`src/rtl/alu_pkg.sv`:
```
// rtl/alu_pkg.sv - opcode encodings, writeback FSM states and opcode class helpers
package alu_pkg;

  localparam logic [3:0] OP_ADD  = 4'b0001;
  localparam logic [3:0] OP_AND  = 4'b0010;
  localparam logic [3:0] OP_SUB  = 4'b0011;
  localparam logic [3:0] OP_OR   = 4'b0100;
  localparam logic [3:0] OP_XOR  = 4'b0101;
  localparam logic [3:0] OP_MIN  = 4'b0110;
  localparam logic [3:0] OP_JMP  = 4'b0111;
  localparam logic [3:0] OP_MULT = 4'b1000;
  localparam logic [3:0] OP_DIV  = 4'b1001;

  typedef enum logic [1:0] {
    IDLE  = 2'd0,
    WR_LO = 2'd1,
    WR_HI = 2'd2
  } wb_state_e;

  function automatic logic is_wide(input logic [3:0] op);
    return op == OP_MULT;
  endfunction

  // Unlisted encodings fall back to add, so they carry like add/sub.
  function automatic logic is_addsub(input logic [3:0] op);
    case (op)
      OP_AND, OP_OR, OP_XOR, OP_MIN, OP_JMP, OP_MULT, OP_DIV: return 1'b0;
      default:                                               return 1'b1;
    endcase
  endfunction

endpackage

```
`src/rtl/alu_flag_gen.sv`:
```
// rtl/alu_flag_gen.sv - combinational zero/carry flags for a committed ALU result
import alu_pkg::*;

module alu_flag_gen #(
  parameter int N = 8
) (
  input  logic [2*N-1:0] result,
  input  logic [3:0]     op,
  input  logic           wide,
  output logic           zero,
  output logic           carry
);

  assign zero  = wide ? (result == '0) : (result[N-1:0] == '0);
  assign carry = is_addsub(op) ? result[N] : 1'b0;

endmodule

```
`src/rtl/alu_writeback.sv`:
```
// rtl/alu_writeback.sv - ALU result writeback into the register file with status flag update
import alu_pkg::*;

module alu_writeback #(
  parameter int N  = 8,
  parameter int AW = 3
) (
  input  logic           clk,
  input  logic           reset_n,
  input  logic           in_valid,
  output logic           in_ready,
  input  logic [3:0]     in_op,
  input  logic [2*N-1:0] in_result,
  input  logic [AW-1:0]  in_dest,
  output logic           rf_we,
  output logic [AW-1:0]  rf_waddr,
  output logic [N-1:0]   rf_wdata,
  output logic           flag_zero,
  output logic           flag_carry,
  output logic           busy
);

  wb_state_e       state;
  logic [2*N-1:0]  result_q;
  logic [3:0]      op_q;
  logic [AW-1:0]   dest_q;
  logic            wide_q;

  logic            accept;
  logic            hi_step;
  logic [2*N-1:0]  fg_result;
  logic [3:0]      fg_op;
  logic            fg_wide;
  logic            fg_zero;
  logic            fg_carry;

  assign in_ready = (state == IDLE) || (state == WR_LO && !wide_q) || (state == WR_HI);
  assign busy     = (state != IDLE);
  assign accept   = in_valid && in_ready;
  assign hi_step  = (state == WR_LO) && wide_q;

  // One flag generator serves both the narrow write at accept time and the hi write of a mult.
  assign fg_result = hi_step ? result_q : in_result;
  assign fg_op     = hi_step ? op_q : in_op;
  assign fg_wide   = hi_step;

  alu_flag_gen #(.N(N)) u_flag_gen (
    .result (fg_result),
    .op     (fg_op),
    .wide   (fg_wide),
    .zero   (fg_zero),
    .carry  (fg_carry)
  );

  always_ff @(posedge clk or negedge reset_n) begin
    if (!reset_n) begin
      state      <= IDLE;
      result_q   <= '0;
      op_q       <= '0;
      dest_q     <= '0;
      wide_q     <= 1'b0;
      rf_we      <= 1'b0;
      rf_waddr   <= '0;
      rf_wdata   <= '0;
      flag_zero  <= 1'b0;
      flag_carry <= 1'b0;
    end else if (hi_step) begin
      state      <= WR_HI;
      rf_we      <= 1'b1;
      rf_waddr   <= dest_q + AW'(1);
      rf_wdata   <= result_q[2*N-1:N];
      flag_zero  <= fg_zero;
      flag_carry <= fg_carry;
    end else if (accept && in_op != OP_JMP) begin
      state    <= WR_LO;
      result_q <= in_result;
      op_q     <= in_op;
      dest_q   <= in_dest;
      wide_q   <= is_wide(in_op);
      rf_we    <= 1'b1;
      rf_waddr <= in_dest;
      rf_wdata <= in_result[N-1:0];
      if (!is_wide(in_op)) begin
        flag_zero  <= fg_zero;
        flag_carry <= fg_carry;
      end
    end else begin
      // Idle cycle or an accepted jump: no write, flags hold.
      state <= IDLE;
      rf_we <= 1'b0;
    end
  end

endmodule

```
`config.mk`:
```
export PLATFORM = asap7
export DESIGN_NAME = alu_writeback
export DESIGN_NICKNAME = d
export VERILOG_FILES = /design/src/rtl/alu_pkg.sv /design/src/rtl/alu_flag_gen.sv /design/src/rtl/alu_writeback.sv
export SDC_FILE = /design/constraint.sdc
export NUM_CORES = 1
export LEC_CHECK = 0
export BUFFER_PORTS_ARGS = -buffer_cell BUFx2_ASAP7_75t_R
export CORE_MARGIN = 2
export CORE_UTILIZATION = 32
export CORNER = TC
export CTS_CLUSTER_SIZE = 28
export DETAILED_ROUTE_END_ITERATION = 8
export HOLD_SLACK_MARGIN = 6.0
export PLACE_DENSITY = 0.58
export SKIP_LAST_GASP = 1
export SYNTH_ARGS = -nofsm -noshare
export SYNTH_HDL_FRONTEND = slang
export SYNTH_HIERARCHICAL = 1
export SYNTH_MINIMUM_KEEP_SIZE = 0
export SYNTH_SLANG_ARGS = --single-unit
```
`constraint.sdc`:
```
# times in ps, capacitances in fF
create_clock -name clk -period 690 [get_ports clk]
set_input_delay 138 -clock clk [delete_from_list [all_inputs] [get_ports clk]]
set_output_delay 138 -clock clk [all_outputs]
set_load 10 [all_outputs]
```
==> results.json, run 1 <==
{
  "status": "finished clean",
  "drive_above_1_share_pct": 28.4,
  "start_util_pct": 33.6,
  "routed.top_layer": "M5",
  "arrival_ps": 535,
  "setup_viol": 0,
  "power.total_uw": 238,
  "maxSlewHeadroom_pct": 36.4,
  "clk_latency_ps": 54,
  "fp.dieW_um": 14.1,
  "m2_length_um": 278,
  "cp_max_fo": 42,
  "period_minus_slack_ps": 493,
  "grt_pass1_wl_mm": 1.09,
  "hpwl_um": 494,
  "pwr-share-comb_pct": 41.7,
  "slowest_delay_ps": 98,
  "ctsLongestPathBuffers": 2,
  "hold_class": "flip-flop to flip-flop",
  "grt_pass1_vias": 2142,
  "final_cell_mix": "46 x BUFx2, 43 x INVx1, 40 x DFFASRHQNx1, 40 x TIEHIx1, 32 x AO21x1",
  "avgViaCountPerCell": 5.97,
  "seqPwrFrac_pct": 38.5,
  "routed-wl-m3_um": 311,
  "num_antenna_cells": 0,
  "grt_overflow": 0,
  "rows": 36,
  "areaGrowthSynthToFinish_pct": 19.0,
  "ys_types": 29,
  "p_sw_share_pct": 40.9,
  "cts.clk_slew.worst_paths_ps": 38,
  "layout.nets": 331,
  "hold_buffers": 0,
  "yosys_warnings": 33,
  "place.gp.congestion": 0.533,
  "yosys_register_bits": 40,
  "startpoint_type": "flip-flop",
  "placed_cell_area_um2": 38.1,
  "root_buffer": "BUFx2",
  "fin_ws_ps": 197,
  "crit_required_ps": 732,
  "path_cells": "INVx1 > OR3x2 > INVx2 > AND2x2 > AO21x1 > OR4x1 > OR5x1 > AOI21x1 > AO22x1",
  "power_density_mw_per_mm2": 6090,
  "tightestPinTransition_ps": 204,
  "cts_buffers": 5,
  "wl_m4_um": 50,
  "clock_power_share_pct": 19.7,
  "ys.flop_type": "DFFASRHQNx1",
  "core_area_um2": 97.6,
  "ys_async_sr_fraction_pct": 100,
  "io_buffers": 41,
  "die-area_um2": 199,
  "rsz0062_at_grt": "false",
  "period_share_pct": 71.4,
  "die_h_um": 14.1,
  "peakVddDrop_mv": 1.49,
  "wl_per_cell_um": 1.79,
  "whs_ps": 57.5,
  "clock_skew_ps": 5.87,
  "grt_max_degree": 43,
  "max_freq_ghz": 2.03,
  "final_common_cell": "BUFx2",
  "slowest_stage": "INVx2",
  "clock_sinks": 40,
  "drtPass1Iterations": 4,
  "finalInstanceArea_um2": 39.0,
  "setup.worst_path.class": "flip-flop to flip-flop",
  "io_pins": 42,
  "syn_area_um2": 32.8,
  "hold_violations": 0,
  "drc": 0,
  "h-tree-depth": 2,
  "ys_seq_area_share_pct": 46.2,
  "p_int_uw": 140,
  "avgSynthCellArea_um2": 0.141,
  "track_usage_pct": 4.26,
  "netlist_instances": 233,
  "vias": 2255,
  "finalSetupTns_ps": 0,
  "final_max_slew_viol_count": 0,
  "crit_path_end_kind": "flip-flop",
  "routed_wl_um": 678,
  "p_switching_uw": 97.3,
  "drt_iter0_markers": 52,
  "cts_tree": "built",
  "dp_slack_ps": 216,
  "drv_cap": 0,
  "p_leak_nw": 23.1,
  "cts_resized": 0,
  "post-cts-setup-buffers": 0,
  "postRouteAntennaNets": 0
}
-- synth_stat cells, types with 5 or more instances --
cell type | count | share of area (%)
AOI21x1 | 14 | 5.0
DFFASRHQNx1 | 40 | 46
NAND2x1 | 5 | 1.3
AND2x2 | 21 | 5.6
INVx1 | 43 | 5.7
AO21x1 | 32 | 8.5
OA211x2 | 7 | 2.5
NOR2x1 | 8 | 2.1
AND3x1 | 17 | 4.5
BUFx2 | 7 | 1.6
BUFx3 | 5 | 1.3
AOI221x1 | 9 | 5.6
-- cell families (layout without fill, tap and decap cells) --
kind of cell / Yosys count / count (layout) / share of synthesized area, %
other cells: 1 / 40 / 0.133
flops: 40 / 40 / 46.2
compound gates: 71 / 71 / 25.7
buf+inv: 59 / 93 / 10.5
simple gates: 60 / 60 / 16.5
xor+xnor: 2 / 2 / 0.978
-- worst max-delay path: cells and delay by family, from the launching register on --
kind	cells	cell delay [ps]
flip-flops	1	73
AND/OR/NAND/NOR	4	207
buffers and inverters	2	113
AO/OA/AOI/OAI	3	61
-- area by class of cell --
cell class / instances / area (um2)
multi-input combinational: 133 / 14.1
tie: 40 / 1.75
sequential: 40 / 15.2
inverter: 44 / 1.94
fill: 536 / 58.6
clock buffer: 8 / 0.948
tap: 72 / 2.10
timing repair buffer: 41 / 2.99
-- per-stage QoR --
step / instances / util (%)
after global placement: 370 / 39.0
after floorplan: 272 / -
after CTS: 378 / 40.0
after global routing: 378 / 40.0
final: 378 / 40.0
after detailed placement: 370 / 39.0
-- registers in the layout, summed over array words and instances (netlist names) --
register	count
rf_wdata	8
flag_carry	1
flag_zero	1
state	2
rf_waddr	3
result_q	16
rf_we	1
wide_q	1
op_q	4
dest_q	3
-- routing by layer --
metal  vias to the layer above  track usage, %
M1                         875               -
M7                           -               0
M5                           0            1.84
M4                          28            1.72
M2                        1253            9.49
M6                           0               0
M3                          99            7.92
-- final timing paths --
| kind | endpoint | startpoint | slack [ps] | depth (start not counted) |
|---|---|---|---|---|
| max in group asynchronous | rf_wdata[4] | reset_n | 538 | 1 |
| setup reg to reg | flag_zero | state[1] | 197 | 9 |
| hold / removal | result_q[5] | result_q[5] | 58 | 1 |
| setup / recovery | flag_zero | state[1] | 197 | 9 |
| hold reg to reg | result_q[5] | result_q[5] | 58 | 1 |
| min in group asynchronous | rf_waddr[1] | reset_n | 106 | 1 |
-- power by group through the flow --
stage                     clock network, mW  registers [mW]  logic [mW]
after floorplan                           0          0.0924      0.0854
after global placement                    0          0.0938      0.0999
after detailed placement                  0          0.0941       0.100
after CTS                            0.0473          0.0919       0.100
after global routing                 0.0494          0.0929       0.104
final                                0.0469          0.0916      0.0992
No activity file was read; power rests on OpenSTA's default activity.
==> run 2, diff against run 1 <==
- PLACE_DENSITY: 0.58 -> 0.6
- clock period: 690 -> 450 ps (I/O delays scaled with it)
==> results.json, run 2 (synthesis gave the netlist of run 1 again) <==
{
  "largest_reg_flops": 16,
  "num_antenna_cells": 0,
  "avgViaCountPerCell": 5.96,
  "layout.nets": 337,
  "io_buffers": 41,
  "final_max_slew_viol_count": 0,
  "root_buffer": "BUFx2",
  "crit_path_end_kind": "flip-flop",
  "fp.dieW_um": 14.1,
  "layoutNonFillerInstCount": 384,
  "hold_class": "flip-flop to flip-flop",
  "finalSetupTns_ps": 0,
  "grt_pass1_wl_mm": 1.10,
  "finalInstanceArea_um2": 39.7,
  "top_register": "result_q",
  "peakVddDrop_mv": 2.32,
  "dp_cells": 376,
  "p_leak_nw": 24.2,
  "areaGrowthSynthToFinish_pct": 21.0,
  "seq_area_um2": 15.2,
  "drt_iter0_markers": 42,
  "max_freq_ghz": 2.71,
  "cts_buffers": 5,
  "clk_latency_ps": 53,
  "grt_overflow": 0,
  "rows": 36,
  "rsz0062_at_grt": "false",
  "io_pins": 42,
  "ctsLongestPathBuffers": 2,
  "setup_viol": 0,
  "placed_cell_area_um2": 38.7,
  "final_common_cell": "BUFx2",
  "cts.clk_slew.worst_paths_ps": 36,
  "place.gp.congestion": 0.542,
  "core_area_um2": 97.6,
  "drive_above_1_share_pct": 29.8,
  "die_h_um": 14.1,
  "cp_max_fo": 17,
  "multiInputGateArea_um2": 14.1,
  "wl_per_cell_um": 1.80,
  "fillCellCount": 539,
  "crit_required_ps": 490,
  "h-tree-depth": 2,
  "clock_skew_ps": 5.37,
  "tightestPinTransition_ps": 175,
  "maxSlewHeadroom_pct": 45.4,
  "grt_pass1_vias": 2125,
  "grt_max_degree": 41,
  "fin_ws_ps": 81.2,
  "startpoint_type": "flip-flop",
  "hold_buffers": 0,
  "post-cts-setup-buffers": 0,
  "drc": 0,
  "wl_m4_um": 60,
  "die-area_um2": 199,
  "start_util_pct": 33.6,
  "power_density_mw_per_mm2": 9220,
  "final_cell_mix": "46 x BUFx2, 43 x INVx1, 40 x DFFASRHQNx1, 40 x TIEHIx1, 32 x AO21x1",
  "setup.worst_path.class": "flip-flop to flip-flop",
  "hpwl_um": 520,
  "clock_sinks": 40,
  "period_share_pct": 82.0,
  "period_minus_slack_ps": 369,
  "cts_tree": "built",
  "status": "finished clean",
  "dp_slack_ps": 84.1,
  "final_util_pct": 40.6,
  "postRouteAntennaNets": 0,
  "hold_violations": 0,
  "m2_length_um": 267,
  "routed-wl-m3_um": 316,
  "largestRegisters": "result_q x16, rf_wdata x8, op_q x4",
  "arrival_ps": 409,
  "drv_cap": 0,
  "routed_wl_um": 692,
  "cts_resized": 0,
  "drtPass1Iterations": 2,
  "vias": 2287,
  "track_usage_pct": 4.29
}
[run 2: changes by cell type in the layout (fill, tap and decap cells not counted)]
| cell | before | now |
|---|---|---|
| BUFx6f | 0 | 2 |
| BUFx3 | 0 | 4 |
[run 2: routing by layer]
metal | vias to the layer above | track usage (%) | share of wire, %
M5 | 0 | 2.05 | 6.8
M4 | 29 | 1.64 | 8.7
M7 | - | 0 | 0
M6 | 0 | 0 | 0
M3 | 110 | 7.80 | 46
M2 | 1261 | 9.65 | 39
M1 | 887 | - | -
[run 2: worst max-delay path, stage by stage, from the launching register on]
cell         delay [ps]
DFFASRHQNx1          73
INVx1                14
OR3x2                40
INVx2                42
BUFx3                46
AND2x2               28
AO21x1               24
OR5x1                48
AOI21x1              13
AO22x1               23
[run 2: final cells by class]
class / instances / area share [%]
timing repair buffer: 47 / 9.15
tap: 72 / 5.29
sequential: 40 / 38.2
tie: 40 / 4.41
multi-input combinational: 133 / 35.6
inverter: 44 / 4.89
clock buffer: 8 / 2.39
[run 2: power by group]
| part | switching [mW] | total (mW) | leakage (nW) | internal (mW) |
|---|---|---|---|---|
| clock | 0.0333 | 0.0706 | 1.19 | 0.0373 |
| combinational | 0.0991 | 0.155 | 15.9 | 0.0560 |
| sequential | 0.0163 | 0.140 | 7.10 | 0.124 |
[run 2: path summary, 6_finish.rpt]
path | from | to | slack, ps | cells after the start
max | state[1] | flag_zero | 81 | 9
min | result_q[4] | result_q[4] | 58 | 1
max reg2reg | state[1] | flag_zero | 81 | 9
min reg2reg | result_q[4] | result_q[4] | 58 | 1
max in group asynchronous | reset_n | result_q[11] | 348 | 1
min in group asynchronous | reset_n | rf_waddr[1] | 62 | 1
[run 2: metrics by stage]
step	hold WS [ps]	total power, mW
6_report	57.6	0.366
3_3_place_gp	59.9	0.300
3_5_place_dp	60.3	0.300
4_1_cts	57.9	0.369
5_1_grt	59.9	0.379
2_1_floorplan	58.3	0.272
==> run 3, diff against run 2 <==
- PLACE_DENSITY: 0.6 -> 0.58
- clock period: 450 -> 375 ps (I/O delays scaled with it)
==> results.json, run 3 (synthesis gave the netlist of run 1 again) <==
{
  "largestRegisters": "result_q x16, rf_wdata x8, op_q x4",
  "status": "finished clean",
  "grt_pass1_wl_mm": 1.10,
  "cts.clk_slew.worst_paths_ps": 37,
  "die_h_um": 14.1,
  "slowest_stage": "AO21x1",
  "rows": 36,
  "multiInputGateArea_um2": 14.1,
  "rsz0062_at_grt": "false",
  "io_pins": 42,
  "dp_cells": 376,
  "wl_per_cell_um": 1.80,
  "start_util_pct": 33.6,
  "tightestPinTransition_ps": 176,
  "areaGrowthSynthToFinish_pct": 21.2,
  "grt_pass1_vias": 2135,
  "layout.nets": 337,
  "maxSlewHeadroom_pct": 44.9,
  "max_freq_ghz": 2.93,
  "cts_resized": 0,
  "drt_iter0_markers": 56,
  "fillCellCount": 526,
  "cp.buffers_inverters": 1,
  "grt_overflow": 0,
  "cp_max_fo": 18,
  "clk_latency_ps": 53,
  "grt_max_degree": 42,
  "num_antenna_cells": 0,
  "crit_path_end_kind": "primary output",
  "largest_reg_flops": 16,
  "place.gp.congestion": 0.554,
  "slowest_delay_ps": 77,
  "hold_buffers": 0,
  "arrival_ps": 266,
  "clock_skew_ps": 4.98,
  "io_buffers": 41,
  "finalSetupTns_ps": 0,
  "p_leak_nw": 24.3,
  "clock_sinks": 40,
  "ctsLongestPathBuffers": 2,
  "fp.dieW_um": 14.1,
  "drc": 0,
  "cts_tree": "built",
  "core_area_um2": 97.6,
  "cp_top_family": "compound AO/OA/AOI/OAI gates",
  "r2r.worst_path.cells": 9,
  "setup.worst_path.class": "flip-flop to primary output",
  "reg2reg_from": "state[1]",
  "routed_wl_um": 692,
  "h-tree-depth": 2,
  "drive_above_1_share_pct": 29.8,
  "track_usage_pct": 4.31,
  "cts_buffers": 5,
  "post-cts-setup-buffers": 0,
  "period_minus_slack_ps": 341,
  "hold_class": "primary input to async pin",
  "power_density_mw_per_mm2": 11100,
  "drv_cap": 0,
  "setup_viol": 0,
  "peakVddDrop_mv": 2.79,
  "postRouteAntennaNets": 0,
  "avgViaCountPerCell": 5.80,
  "drtPass1Iterations": 3,
  "vias": 2229,
  "final_max_slew_viol_count": 0,
  "hpwl_um": 524,
  "r2r_end": "flag_zero",
  "crit_required_ps": 300,
  "final_common_cell": "BUFx2",
  "hold_violations": 0,
  "seq_area_um2": 15.2,
  "period_share_pct": 91.0,
  "die-area_um2": 199,
  "startpoint_type": "flip-flop",
  "root_buffer": "BUFx2",
  "final_cell_mix": "46 x BUFx2, 43 x INVx1, 40 x DFFASRHQNx1, 40 x TIEHIx1, 32 x AO21x1",
  "r2r_slack_ps": 36,
  "top_register": "result_q",
  "path_cells": "AO21x1 > BUFx2",
  "layoutNonFillerInstCount": 384
}
==> run 3: cell types whose count changed in the layout (fill, tap and decap cells not counted) <==
cell	delta
BUFx3	-1
BUFx6f	+1
==> run 3: metrics by stage <==
step	setup slack, ps	area [um2]	util, %	hold slack [ps]	power, mW
final	33.9	39.7	40.7	44.7	0.440
after floorplan	53.7	34.5	-	53.8	0.326
after global placement	46.7	38.8	39.7	59.8	0.360
after detailed placement	42.0	38.8	39.7	60.3	0.360
after CTS	32.7	39.7	40.7	46.0	0.444
after global routing	16.8	39.7	40.7	43.4	0.456
==> run 3: layout make-up <==
type                            count  area share, %
Sequential cell                    40           38.2
Timing Repair Buffer               47           9.28
Inverter                           44           4.88
Multi-Input combinational cell    133           35.6
Clock buffer                        8           2.39
Tap cell                           72           5.28
Tie cell                           40           4.40
==> run 3: worst max path at each step <==
stage,startpoint,to,slack (ps),cells past startpoint
after floorplan,state[1],flag_zero,54,10
after global placement,state[1],flag_zero,47,9
after detailed placement,state[1],flag_zero,42,9
after CTS,wide_q,in_ready,33,2
after global routing,wide_q,in_ready,17,2
final,wide_q,in_ready,34,2
==> run 3: per-layer routing <==
metal / GRT usage [%] / wire length [um]
M6: 0 / 0
M7: 0 / 0
M3: 8.39 / 322
M4: 1.52 / 53
M2: 9.62 / 283
M5: 1.52 / 32
==> run 3: report_power, final <==
group	total, mW	switching, mW	internal, mW
combinational	0.186	0.118	0.0675
clock	0.0854	0.0407	0.0447
sequential	0.168	0.0197	0.149
